<file path="src/rtl/mux_scan_n_if.sv">
// rtl/mux_scan_n_if.sv - channel inputs and registered mux outputs for mux_scan_n
interface mux_scan_n_if #(
  parameter int WIDTH = 8,
  parameter int NCH   = 4
);
  localparam int SEL_W = (NCH > 1) ? $clog2(NCH) : 1;

  logic [NCH*WIDTH-1:0] din;
  logic [SEL_W-1:0]     sel;
  logic                 mode;
  logic                 hold;
  logic [WIDTH-1:0]     y;
  logic                 y_valid;
  logic [SEL_W-1:0]     cur_ch;
  logic                 wrap;

  modport master (output din, sel, mode, hold, input y, y_valid, cur_ch, wrap);
  modport slave  (input din, sel, mode, hold, output y, y_valid, cur_ch, wrap);
endinterface

</file>
<file path="src/rtl/mux_scan_n.sv">
// rtl/mux_scan_n.sv - registered N-channel mux with manual select and auto-scan modes
module mux_scan_n #(
  parameter int WIDTH = 8,
  parameter int NCH   = 4,
  parameter int DWELL = 4
) (
  input  logic        clk,
  input  logic        rst_n,
  mux_scan_n_if.slave bus
);
  localparam int SEL_W = (NCH > 1) ? $clog2(NCH) : 1;
  localparam int CNT_W = $clog2(DWELL) + 1;

  typedef enum logic {MANUAL, SCAN} state_t;

  state_t           state;
  logic [CNT_W-1:0] dwell_cnt;
  logic [SEL_W-1:0] cur_ch_r;
  logic [WIDTH-1:0] y_r;
  logic             y_valid_r;
  logic             wrap_r;

  logic [CNT_W-1:0] cnt_eff;
  logic [CNT_W-1:0] next_cnt;
  logic [SEL_W-1:0] next_ch;
  logic [WIDTH-1:0] next_data;
  logic             next_valid;
  logic             next_wrap;
  logic             sel_ok;
  logic             at_last_ch;
  logic             at_term;

  always_comb begin
    // The first SCAN edge after MANUAL always starts a fresh dwell.
    cnt_eff    = (state == SCAN) ? dwell_cnt : '0;
    sel_ok     = (32'(bus.sel) < NCH);
    at_last_ch = (32'(cur_ch_r) == NCH - 1);
    at_term    = (32'(cnt_eff) == DWELL - 1);
    next_ch    = cur_ch_r;
    next_cnt   = '0;
    next_valid = 1'b1;
    next_wrap  = 1'b0;
    if (!bus.mode) begin
      if (sel_ok) next_ch = bus.sel;
      else        next_valid = 1'b0;
    end else if (bus.hold) begin
      next_cnt = cnt_eff;
    end else if (!at_term) begin
      next_cnt = cnt_eff + CNT_W'(1);
    end else begin
      next_ch   = at_last_ch ? '0 : cur_ch_r + SEL_W'(1);
      next_wrap = at_last_ch;
    end
  end

  always_comb begin
    next_data = '0;
    for (int k = 0; k < NCH; k++) begin
      if (32'(next_ch) == k) next_data = bus.din[k*WIDTH +: WIDTH];
    end
  end

  always_ff @(posedge clk or negedge rst_n) begin
    if (!rst_n) begin
      state     <= MANUAL;
      dwell_cnt <= '0;
      cur_ch_r  <= '0;
      y_r       <= '0;
      y_valid_r <= 1'b0;
      wrap_r    <= 1'b0;
    end else begin
      state     <= bus.mode ? SCAN : MANUAL;
      dwell_cnt <= next_cnt;
      cur_ch_r  <= next_ch;
      y_r       <= next_valid ? next_data : '0;
      y_valid_r <= next_valid;
      wrap_r    <= next_wrap;
    end
  end

  assign bus.y       = y_r;
  assign bus.y_valid = y_valid_r;
  assign bus.cur_ch  = cur_ch_r;
  assign bus.wrap    = wrap_r;
endmodule

</file>
<file path="src/flat_wrapper.sv">
// flat-port wrapper written by rule: the top's interface ports become plain ports
module mux_scan_n_flat 
#(
  parameter int WIDTH = 8,
  parameter int NCH   = 4,
  parameter int DWELL = 4
)
  (clk, rst_n, bus_din, bus_sel, bus_mode, bus_hold, bus_y, bus_y_valid, bus_cur_ch, bus_wrap);
  mux_scan_n_if #(.WIDTH(WIDTH), .NCH(NCH)) bus_i ();
  input  logic clk;
  input  logic rst_n;
  input wire logic [$bits(bus_i.din)-1:0] bus_din;
  input wire logic [$bits(bus_i.sel)-1:0] bus_sel;
  input wire logic [$bits(bus_i.mode)-1:0] bus_mode;
  input wire logic [$bits(bus_i.hold)-1:0] bus_hold;
  output wire logic [$bits(bus_i.y)-1:0] bus_y;
  output wire logic [$bits(bus_i.y_valid)-1:0] bus_y_valid;
  output wire logic [$bits(bus_i.cur_ch)-1:0] bus_cur_ch;
  output wire logic [$bits(bus_i.wrap)-1:0] bus_wrap;
  assign bus_i.din = bus_din;
  assign bus_i.sel = bus_sel;
  assign bus_i.mode = bus_mode;
  assign bus_i.hold = bus_hold;
  assign bus_y = bus_i.y;
  assign bus_y_valid = bus_i.y_valid;
  assign bus_cur_ch = bus_i.cur_ch;
  assign bus_wrap = bus_i.wrap;
  mux_scan_n #(.WIDTH(WIDTH), .NCH(NCH), .DWELL(DWELL)) u_core (.clk(clk), .rst_n(rst_n), .bus(bus_i));
endmodule
</file>
<file path="config.mk">
export PLATFORM = ihp-sg13g2
export DESIGN_NAME = mux_scan_n_flat
export DESIGN_NICKNAME = d
export VERILOG_FILES = /design/src/rtl/mux_scan_n_if.sv /design/src/rtl/mux_scan_n.sv /design/src/flat_wrapper.sv
export SDC_FILE = /design/constraint.sdc
export NUM_CORES = 1
export LEC_CHECK = 0
export ABC_CLOCK_PERIOD_IN_PS = 1400
export BUFFER_PORTS_ARGS = -buffer_cell sg13g2_buf_2
export CAP_MARGIN = 20
export CORE_AREA = 25 25 88 91
export DETAILED_ROUTE_END_ITERATION = 7
export DIE_AREA = 0 0 113 116
export HOLD_SLACK_MARGIN = 0.1
export PLACE_DENSITY_LB_ADDON = 0.25
export REMOVE_ABC_BUFFERS = 1
export SETUP_SLACK_MARGIN = 0.02
export SKIP_CTS_REPAIR_TIMING = 1
export SLEW_MARGIN = 20
export SYNTH_ARGS = -nofsm -noshare
export SYNTH_HDL_FRONTEND = slang
export SYNTH_SLANG_ARGS = --single-unit
</file>
<file path="constraint.sdc">
create_clock -name clk -period 1.4 [get_ports clk]
set_input_delay 0.07 -clock clk [delete_from_list [all_inputs] [get_ports clk]]
set_output_delay 0.07 -clock clk [all_outputs]
set_load 0.01 [all_outputs]
</file>
==> results of run 1 <==
## cell type report
| class | instances | area [µm²] | share of cell area |
|---|---|---|---|
| Timing Repair Buffer | 56 | 524 | 0.278 |
| Multi-Input combinational cell | 26 | 501 | 0.266 |
| Sequential cell | 16 | 784 | 0.416 |
| Clock buffer | 5 | 45.4 | 0.0241 |
| Tie cell | 1 | 7.26 | 0.00385 |
| Inverter | 2 | 23.6 | 0.0125 |
## power breakdown
part	internal, mW	switching, mW
clock network	0.0705	0.0921
registers	0.656	0.00921
logic	0.102	0.0590
## worst register-to-register path, stage delays in order, from the launching register on
cell	delay [ns]
dfrbpq_1	0.21
nor2b_1	0.14
and4_1	0.20
xor2_1	0.12
o21ai_1	0.07
buf_2	0.13
inv_8	0.06
mux4_1	0.22
## per-layer routing
metal / routed length, µm / up-vias / track usage
Metal5: 0 / - / 0
Metal1: - / 310 / -
Metal3: 1550 / 2 / 0.0610
Metal2: 1660 / 222 / 0.0816
Metal4: 6 / 0 / 0
## state kept, by name, indices dropped and copies added, names as in the netlist
register / cells
u_core.dwell_cnt: 3
u_core.bus.wrap: 1
u_core.state: 1
u_core.bus.y: 8
u_core.bus.cur_ch: 2
u_core.bus.y_valid: 1
## cells in the final DEF, fill, tap and decap left out
master and instances:
nor2_1 2, nand2_1 1, or2_1 1, o21ai_1 1, nor2b_1 1, nor2b_2 1, buf_1 3, tiehi 1
xnor2_1 1, mux4_1 8, dlygate4sd3_1 3, and4_1 1, xor2_1 3, a21oi_1 2, buf_2 55, and3_1 2
nand3_1 2, inv_8 1, inv_1 1, dfrbpq_1 16
## synth_stat cells
cell type / n / share of area
dfrbpq_1: 16 / 0.59
mux4_1: 8 / 0.23
xor2_1: 3 / 0.033
a21oi_1: 2 / 0.014
and3_1: 2 / 0.019
nand3_1: 2 / 0.014
nor2_1: 2 / 0.011
and4_1: 1 / 0.011
buf_2: 1 / 0.0068
buf_4: 1 / 0.011
inv_1: 1 / 0.0041
inv_8: 1 / 0.014
nand2_1: 1 / 0.0054
nor2b_1: 1 / 0.0068
nor2b_2: 1 / 0.0095
o21ai_1: 1 / 0.0068
or2_1: 1 / 0.0068
tiehi: 1 / 0.0054
xnor2_1: 1 / 0.011
## metrics by stage
| step | setup slack, ns | instance area (µm²) | hold WS, ns | setup TNS (ns) |
|---|---|---|---|---|
| finish | 0.146 | 1890 | 0.106 | 0 |
| global route | 0.0604 | 1890 | 0.110 | 0 |
| CTS | 0.141 | 1840 | 0.0176 | 0 |
| detailed placement | 0.179 | 1790 | 0.212 | 0 |
| global placement | 0.189 | 1790 | 0.217 | 0 |
| floorplan | -0.0273 | 1320 | 0.102 | -0.0819 |
## worst min path at each step
stage                         from                             to  slack (ns)  depth (start not counted)
final                     bus_hold  u_core.dwell_cnt[0]$_DFF_PN0_        0.11                          3
after global routing      bus_hold  u_core.dwell_cnt[0]$_DFF_PN0_        0.11                          3
after CTS                 bus_mode         u_core.state$_DFF_PN0_        0.02                          1
after detailed placement  bus_mode         u_core.state$_DFF_PN0_        0.21                          1
after global placement    bus_mode         u_core.state$_DFF_PN0_        0.22                          1
after floorplan           bus_mode         u_core.state$_DFF_PN0_        0.10                          0
## cell families after synthesis
group           Yosys count  share of synthesized area
flops                    16                      0.585
mux                       8                      0.228
simple gates             11                     0.0827
xor+xnor                  4                     0.0434
other cells               1                    0.00542
buf+inv                   4                     0.0352
compound gates            3                     0.0203
==> out/metrics.csv, run 1 <==
stage,metric,value,unit
run_status,status,"complete, no violations",
critical_path,Worst path top cell family by delay,simple AND/OR/NAND/NOR gates,
critical_path,worst setup path category,reg -> reg,
timing,Final Hold Viols,0,
floorplan,IO Pins,50,
clocking,maximum root-to-sink buffer count,2,
detailed_routing,Final ANT Viol Nets,0,
global_routing,initial antenna violation count,0,
critical_path,Startpoint Class,register,
layout,final antenna diode count,0,
layout,FILL cells,242,
clocking,worst skew pair latency,0.18,ns
detailed_routing,detailed-route DRC error count,0,
clocking,CTS tree,done,
layout,ratio of cells with drive above 1 in the final layout,0.538,
clocking,"Clk pin slew, worst setup/hold paths",0.05,ns
timing,Tightest Pin Transition,0.214,ns
clocking,CTS Root Cell,buf_2,
logic_synthesis,#FFs+latches synth,16,
detailed_routing,first-pass iteration count of the detailed router,3,
global_routing,global-route wire length before repair,4590,µm
detailed_routing,via-per-instance ratio,5.04,
global_routing,"Remaining Overflow, GRT",0,
clocking,CTS Buf Count,5,
floorplan,Die Wd,113,µm
critical_path,WP buf/inv,2,
critical_path,crit path to,u_core.bus.y[3]$_DFF_PN0_,
detailed_routing,Wirelength per Cell,30.4,µm
timing,fin crit share,0.896,
timing,Period minus WS final,1.25,ns
power_and_ir_drop,total power draw,0.989,mW
logic_synthesis,"Cell Area, Synth",1340,µm²
place,placed cells,98,
timing,fmax,798,MHz
floorplan,Core Area,4010,µm²
critical_path,worst r2r src,u_core.state$_DFF_PN0_,
logic_synthesis,Syn Inst Count,47,
critical_path,Crit. path cell count,7,
timing,max-slew violations,0,
global_routing,vias in the first global route,607,
place,post-DP HPWL,2770,µm
detailed_routing,vias post-DR,534,
critical_path,critical path's slowest cell,dfrbpq_1,
run,number of max-cap violations,0,
critical_path,Crit. End Element,register,
place,IO buf count,49,
critical_path,crit path max fanout,6,
power_and_ir_drop,PD cells,525,nW/µm²
detailed_routing,Post-Route WL,3230,µm
timing,max-fanout violation count,0,
layout,Post-Layout Cell Count,106,
critical_path,CP required,1.46,ns
critical_path,Worst EP arrival,1.31,ns
critical_path,worst-path cell chain,nor2b_1 > and4_1 > xor2_1 > o21ai_1 > buf_2 > inv_8 > mux4_1,
power_and_ir_drop,Leak,144,nW
hold_path,Hold WC Path Type,in -> reg,
clocking,clock sink count,16,
global_routing,largest net degree at the start of global routing,9,
critical_path,r2r setup slk,0.15,ns
critical_path,Worst path max stage delay,0.21,ns
layout,final layout net count,146,
timing,final setup vio count,0,
clocking,H-Tree Depth,2,
floorplan,Initial Util,0.334,
layout,final core occ,0.470,
logic_synthesis,post-synth cell types,19,
critical_path,R2R cell count,7,
detailed_routing,First DRT Iteration DRCs,24,
critical_path,CP startpoint,u_core.state$_DFF_PN0_,
timing,RSZ-0062 raised after global routing,false,
floorplan,Die Ht,116,µm
floorplan,FP Rows,17,
global_routing,Total GRT Usage,0.0352,
logic_synthesis,synth warn,1,
power_and_ir_drop,peak supply drop,3970,µV
floorplan,Tap Cells,0,
place,Routability Congestion,0.549,
floorplan,Die ar.,13100,µm²
logic_synthesis,sequential element share of the synthesized area,0.585,
timing,Slew headroom,0.915,
critical_path,R2R Path End,u_core.bus.y[3]$_DFF_PN0_,
logic_synthesis,Synth Area per Inst,28.5,µm²
timing,skew final,0.00541,ns
layout,P&R area growth vs syn,40.8,%
(Power assumes the default switching activity.)
==> inputs of run 2 (changes only) <==
Settings changed: GPL_TIMING_DRIVEN from default to 0.
==> run 2 against run 1 <==
  * Core utilization stayed put
  * Sequential cell count unchanged
  * Critical endpoint unchanged
  * Highest routed layer unchanged
  * Via count is 2.6% higher
  * Register-to-register slack hardly changed
==> out/metrics.csv, run 2 (synthesized netlist as in run 1, its figures left out) <==
stage,metric,value,unit
floorplan,Die Ht,116,µm
timing,fmax,807,MHz
layout,final antenna diode count,0,
layout,ratio of cells with drive above 1 in the final layout,0.552,
global_routing,GR peak layer,Metal2,
global_routing,vias in the first global route,591,
layout,most frequent cells in the layout,"55 x buf_2, 16 x dfrbpq_1, 8 x mux4_1",
detailed_routing,First DRT Iteration DRCs,27,
place,post-DP HPWL,2840,µm
critical_path,worst r2r src,u_core.state$_DFF_PN0_,
layout,final core occ,0.470,
floorplan,Tap Cells,0,
detailed_routing,first-pass iteration count of the detailed router,4,
power_and_ir_drop,peak supply drop,4430,µV
global_routing,initial antenna violation count,0,
critical_path,r2r setup slk,0.16,ns
critical_path,worst setup path category,reg -> reg,
critical_path,Startpoint Class,register,
layout,"commonest non-fill, non-tap cell in the layout",buf_2,
timing,max-slew violations,0,
timing,fin crit share,0.885,
global_routing,"Remaining Overflow, GRT",0,
floorplan,Die ar.,13100,µm²
clocking,maximum root-to-sink buffer count,2,
global_routing,Total GRT Usage,0.0365,
hold_path,Hold WC Path Type,in -> reg,
place,IO buf count,49,
detailed_routing,Final ANT Viol Nets,0,
power_and_ir_drop,total power draw,0.992,mW
layout,final layout net count,145,
critical_path,R2R Path End,u_core.bus.y[3]$_DFF_PN0_,
critical_path,R2R cell count,7,
detailed_routing,detailed-route DRC error count,0,
critical_path,CP required,1.46,ns
floorplan,Die Wd,113,µm
floorplan,FP Rows,17,
critical_path,crit path max fanout,6,
clocking,CTS Root Cell,buf_2,
timing,Final Hold Viols,0,
hold_path,Worst Hold End,u_core.dwell_cnt[0]$_DFF_PN0_,
timing,Slew headroom,0.916,
timing,final setup vio count,0,
critical_path,Worst EP arrival,1.30,ns
clocking,clock sink count,16,
hold_path,hold-critical path depth,3,
layout,P&R area growth vs syn,40.8,%
global_routing,Metal4 Track Usage GR,0,
global_routing,global-route track usage on Metal2,0.0865,
critical_path,Worst path top cell family by delay,simple AND/OR/NAND/NOR gates,
clocking,H-Tree Depth,2,
global_routing,largest net degree at the start of global routing,9,
detailed_routing,vias post-DR,548,
hold_path,min-delay src,bus_hold,
run_status,status,"complete, no violations",
critical_path,worst-path cell chain,nor2b_1 > and4_1 > xor2_1 > o21ai_1 > buf_8 > inv_8 > mux4_1,
timing,Period minus WS final,1.24,ns
detailed_routing,Wirelength per Cell,31.6,µm
floorplan,Initial Util,0.334,
critical_path,Worst path max stage delay,0.21,ns
critical_path,Crit. End Element,register,
global_routing,global-route Metal3 utilization,0.0616,
critical_path,WP buf/inv,2,
floorplan,Core Area,4010,µm²
global_routing,global-route wire length before repair,4740,µm
run,number of max-cap violations,0,
timing,max-fanout violation count,0,
detailed_routing,Post-Route WL,3310,µm
layout,Largest register FFs,8,
clocking,"Clk pin slew, worst setup/hold paths",0.05,ns
floorplan,IO Pins,50,
timing,skew final,0.00225,ns
detailed_routing,via-per-instance ratio,5.22,
timing,Setup TNS,0,ns
power_and_ir_drop,PD cells,526,nW/µm²
timing,RSZ-0062 raised after global routing,false,
clocking,worst skew pair latency,0.18,ns
place,Routability Congestion,0.552,
critical_path,critical path's slowest cell,dfrbpq_1,
timing,Tightest Pin Transition,0.211,ns
power_and_ir_drop,Leak,145,nW
clocking,CTS Buf Count,5,
clocking,CTS tree,done,
-- run 2: worst min-delay path, cell delays in order --
cell     delay [ns]
buf_2          0.07
xnor2_1        0.08
nor2_1         0.03
-- run 2: worst max-delay path by stage --
stage                                 startpoint                   endpoint  slack (ns)  cells after the start
after global placement    u_core.state$_DFF_PN0_  u_core.bus.y[4]$_DFF_PN0_       -0.17                      5
after floorplan           u_core.state$_DFF_PN0_  u_core.bus.y[4]$_DFF_PN0_       -0.03                      5
final                     u_core.state$_DFF_PN0_  u_core.bus.y[3]$_DFF_PN0_        0.16                      7
after CTS                 u_core.state$_DFF_PN0_  u_core.bus.y[7]$_DFF_PN0_       -0.19                      5
after detailed placement  u_core.state$_DFF_PN0_  u_core.bus.y[7]$_DFF_PN0_       -0.17                      5
after global routing      u_core.state$_DFF_PN0_  u_core.bus.y[3]$_DFF_PN0_        0.07                      7
-- run 2: metrics by stage --
stage / hold slack, ns / instances / setup WS [ns] / cell area, µm²
floorplan: 0.102 / 45 / -0.0273 / 1320
global placement: 0.214 / 94 / -0.175 / 1760
detailed placement: 0.214 / 97 / -0.169 / 1780
CTS: 0.0205 / 102 / -0.185 / 1830
global route: 0.111 / 105 / 0.0690 / 1890
finish: 0.0971 / 105 / 0.161 / 1890
-- run 2: metal layers --
layer / wire length, µm / vias to the layer above
Metal3: 1590 / 4
Metal2: 1720 / 234
Metal5: 0 / -
Metal1: - / 310
Metal4: 9 / 0
-- run 2: area by class of cell --
cell class,count,area [µm²]
multi-input cells,26,501
clock buffers,5,45.4
repair buffers,55,524
fillers,241,2120
inverters,2,23.6
tie cells,1,7.26
flip-flops and latches,16,784
-- run 2: power breakdown --
group | internal, mW | switching [mW]
sequential | 0.657 | 0.00915
clock | 0.0704 | 0.0914
combinational | 0.103 | 0.0607
total | 0.830 | 0.161
==> inputs of run 3 (changes only) <==
Settings changed: ABC_AREA from default to 1.
==> run 3 against run 2 <==
  * Hold slack improved by 0.024 ns
  * Wire length rose by 36%
  * Sequential power rose by 1%
  * Clock skew rose by 0.0049 ns
  * Worst setup slack got worse by 0.047 ns
  * Global-route usage rose by 1.2 points
  * Maximum frequency fell by 3.6%
  * Register-to-register slack got worse by 0.05 ns
  * Non-clock buffer count rose by 13
  * Sequential cell count did not move
==> out/metrics.csv, run 3 <==
stage,metric,value,unit
run_status,status,"complete, no violations",
timing,fmax,778,MHz
detailed_routing,first-pass iteration count of the detailed router,4,
logic_synthesis,Simple-Gate Fraction of Synth Area,0.404,
detailed_routing,Wirelength per Cell,22.1,µm
logic_synthesis,Synth Area per Inst,12.9,µm²
logic_synthesis,"Cell Area, Synth",1740,µm²
logic_synthesis,Post-synth top flop,dfrbpq_1,
logic_synthesis,Synth top area share,0.451,
layout,most frequent cells in the layout,"57 x buf_2, 28 x inv_1, 20 x nor3_1",
layout,Post-Layout Cell Count,204,
floorplan,Die Wd,113,µm
logic_synthesis,post-synth cell types,17,
timing,Slew headroom,0.913,
hold_path,Hold WC Path Type,in -> reg,
floorplan,IO Pins,50,
layout,ratio of cells with drive above 1 in the final layout,0.382,
timing,Period minus WS final,1.29,ns
timing,skew final,0.00715,ns
clocking,"Clk pin slew, worst setup/hold paths",0.05,ns
detailed_routing,First DRT Iteration DRCs,87,
detailed_routing,WL Metal2,2630,µm
floorplan,Die Ht,116,µm
logic_synthesis,Syn Inst Count,135,
clocking,H-Tree Depth,2,
timing,Final Hold Viols,0,
critical_path,Worst path max stage delay,0.21,ns
floorplan,Die ar.,13100,µm²
critical_path,critical path's slowest cell,dfrbpq_2,
critical_path,CP required,1.47,ns
logic_synthesis,synth warn,1,
timing,max-fanout violation count,0,
logic_synthesis,post-synthesis mux area share,0,
clocking,worst skew pair latency,0.19,ns
power_and_ir_drop,total power draw,1.08,mW
detailed_routing,detailed-route DRC error count,0,
logic_synthesis,sequential element share of the synthesized area,0.451,
floorplan,Initial Util,0.433,
clocking,CTS Buf Count,5,
floorplan,Core Area,4010,µm²
detailed_routing,WL Metal4,72,µm
clocking,CTS tree,done,
logic_synthesis,main combinational cell family by area after synthesis,simple AND/OR/NAND/NOR gates,
critical_path,worst setup path category,reg -> reg,
global_routing,initial antenna violation count,0,
clocking,maximum root-to-sink buffer count,2,
detailed_routing,Metal3 WL,1810,µm
timing,RSZ-0062 raised after global routing,true,
layout,final core occ,0.620,
critical_path,Worst EP arrival,1.36,ns
place,pre-CTS WS,-0.0689,ns
logic_synthesis,Synth top cells by count,"28 x inv_1, 23 x nor3_1, 19 x nor2_1, 18 x nand2_1, 16 x dfrbpq_1",
layout,final layout net count,244,
run,number of max-cap violations,0,
timing,fin crit share,0.919,
layout,Largest register FFs,8,
detailed_routing,via-per-instance ratio,4.93,
logic_synthesis,Synth area leaders,"dfrbpq_1 45%, nor3_1 12%, inv_1 8.8%",
critical_path,crit path max fanout,4,
floorplan,Tap Cells,0,
global_routing,largest net degree at the start of global routing,9,
critical_path,worst-path cell chain,nand2_2 > nor3_2 > buf_2 > nand4_1 > nand3_1 > nand2_2 > buf_8 > buf_2 > nor3_1 > nor2_1 > nand2_1,
power_and_ir_drop,Leak,108,nW
place,placed cells,189,
place,IO buf count,49,
global_routing,"Remaining Overflow, GRT",0,
logic_synthesis,xor-xnor portion of the synthesized cell area,0,
place,Routability Congestion,0.555,
floorplan,FP Rows,17,
global_routing,global-route wire length before repair,6520,µm
global_routing,vias in the first global route,957,
layout,P&R area growth vs syn,43.1,%
layout,"commonest non-fill, non-tap cell in the layout",buf_2,
timing,final setup vio count,0,
power_and_ir_drop,PD cells,433,nW/µm²
timing,max-slew violations,0,
timing,Setup TNS,0,ns
detailed_routing,Final ANT Viol Nets,0,
clocking,clock sink count,16,
critical_path,WP buf/inv,3,
timing,Tightest Pin Transition,0.218,ns
logic_synthesis,"area leader, netlist",dfrbpq_1,
logic_synthesis,top-count cell post-synth,inv_1,
detailed_routing,vias post-DR,1005,
global_routing,Total GRT Usage,0.0481,
critical_path,Startpoint Class,register,
detailed_routing,Post-Route WL,4510,µm
power_and_ir_drop,peak supply drop,8780,µV
critical_path,Crit. End Element,register,
place,post-DP HPWL,3650,µm
critical_path,Worst path top cell family by delay,simple AND/OR/NAND/NOR gates,
layout,final antenna diode count,0,
timing,final worst setup slack,0.114,ns
logic_synthesis,Compound-Gate Fraction of Synth Area,0.0188,
logic_synthesis,#FFs+latches synth,16,
clocking,CTS Root Cell,buf_2,
run 3: worst reg2reg max path: cells and delay by family, from the launching register on:
family	cells	stage delay, ns
buffers and inverters	3	0.30
DFF	1	0.21
and+or+nand+nor	8	0.67
run 3: metal layers:
metal | vias up | part of all wire | track usage
Metal5 | - | 0 | 0
Metal3 | 17 | 0.40 | 0.0739
Metal4 | 0 | 0.016 | 0
Metal1 | 560 | - | -
Metal2 | 428 | 0.58 | 0.123
run 3: cells by family (layout without fill, tap and decap cells):
group / Yosys count / in the layout
AOI/OAI and AO/OA: 3 / 3
buffers and inverters: 32 / 101
DFF: 16 / 16
other: 1 / 1
and+or+nand+nor: 83 / 83
run 3: layout make-up:
class / count / area [µm²]
fill: 237 / 1520
clock buffer: 5 / 45.4
multi-input combinational: 86 / 780
sequential: 16 / 786
inverter: 28 / 152
tie: 1 / 7.26
timing repair buffer: 68 / 717
run 3: per-stage QoR:
stage          cell area [µm²]  hold WS [ns]
3_3_place_gp              2120         0.222
2_1_floorplan             1680         0.102
5_1_grt                   2490         0.121
6_report                  2490         0.121
3_5_place_dp              2190         0.231
4_1_cts                   2230        0.0369
run 3: worst paths after layout:
kind | end | slack, ns | cells past startpoint | from
max reg2reg | u_core.bus.y[4]$_DFF_PN0_ | 0.11 | 11 | u_core.state$_DFF_PN0_
min | u_core.dwell_cnt[1]$_DFF_PN0_ | 0.12 | 4 | bus_hold
max | u_core.bus.y[4]$_DFF_PN0_ | 0.11 | 11 | u_core.state$_DFF_PN0_
max in group asynchronous | u_core.dwell_cnt[1]$_DFF_PN0_ | 0.44 | 4 | rst_n
min in group asynchronous | u_core.bus.y_valid$_DFF_PN0_ | 0.43 | 2 | rst_n
min reg2reg | u_core.dwell_cnt[1]$_DFF_PN0_ | 0.30 | 2 | u_core.dwell_cnt[1]$_DFF_PN0_
run 3: power breakdown:
part,internal (mW),switching (mW)
clock network,0.0706,0.0993
logic,0.124,0.109
registers,0.665,0.00983
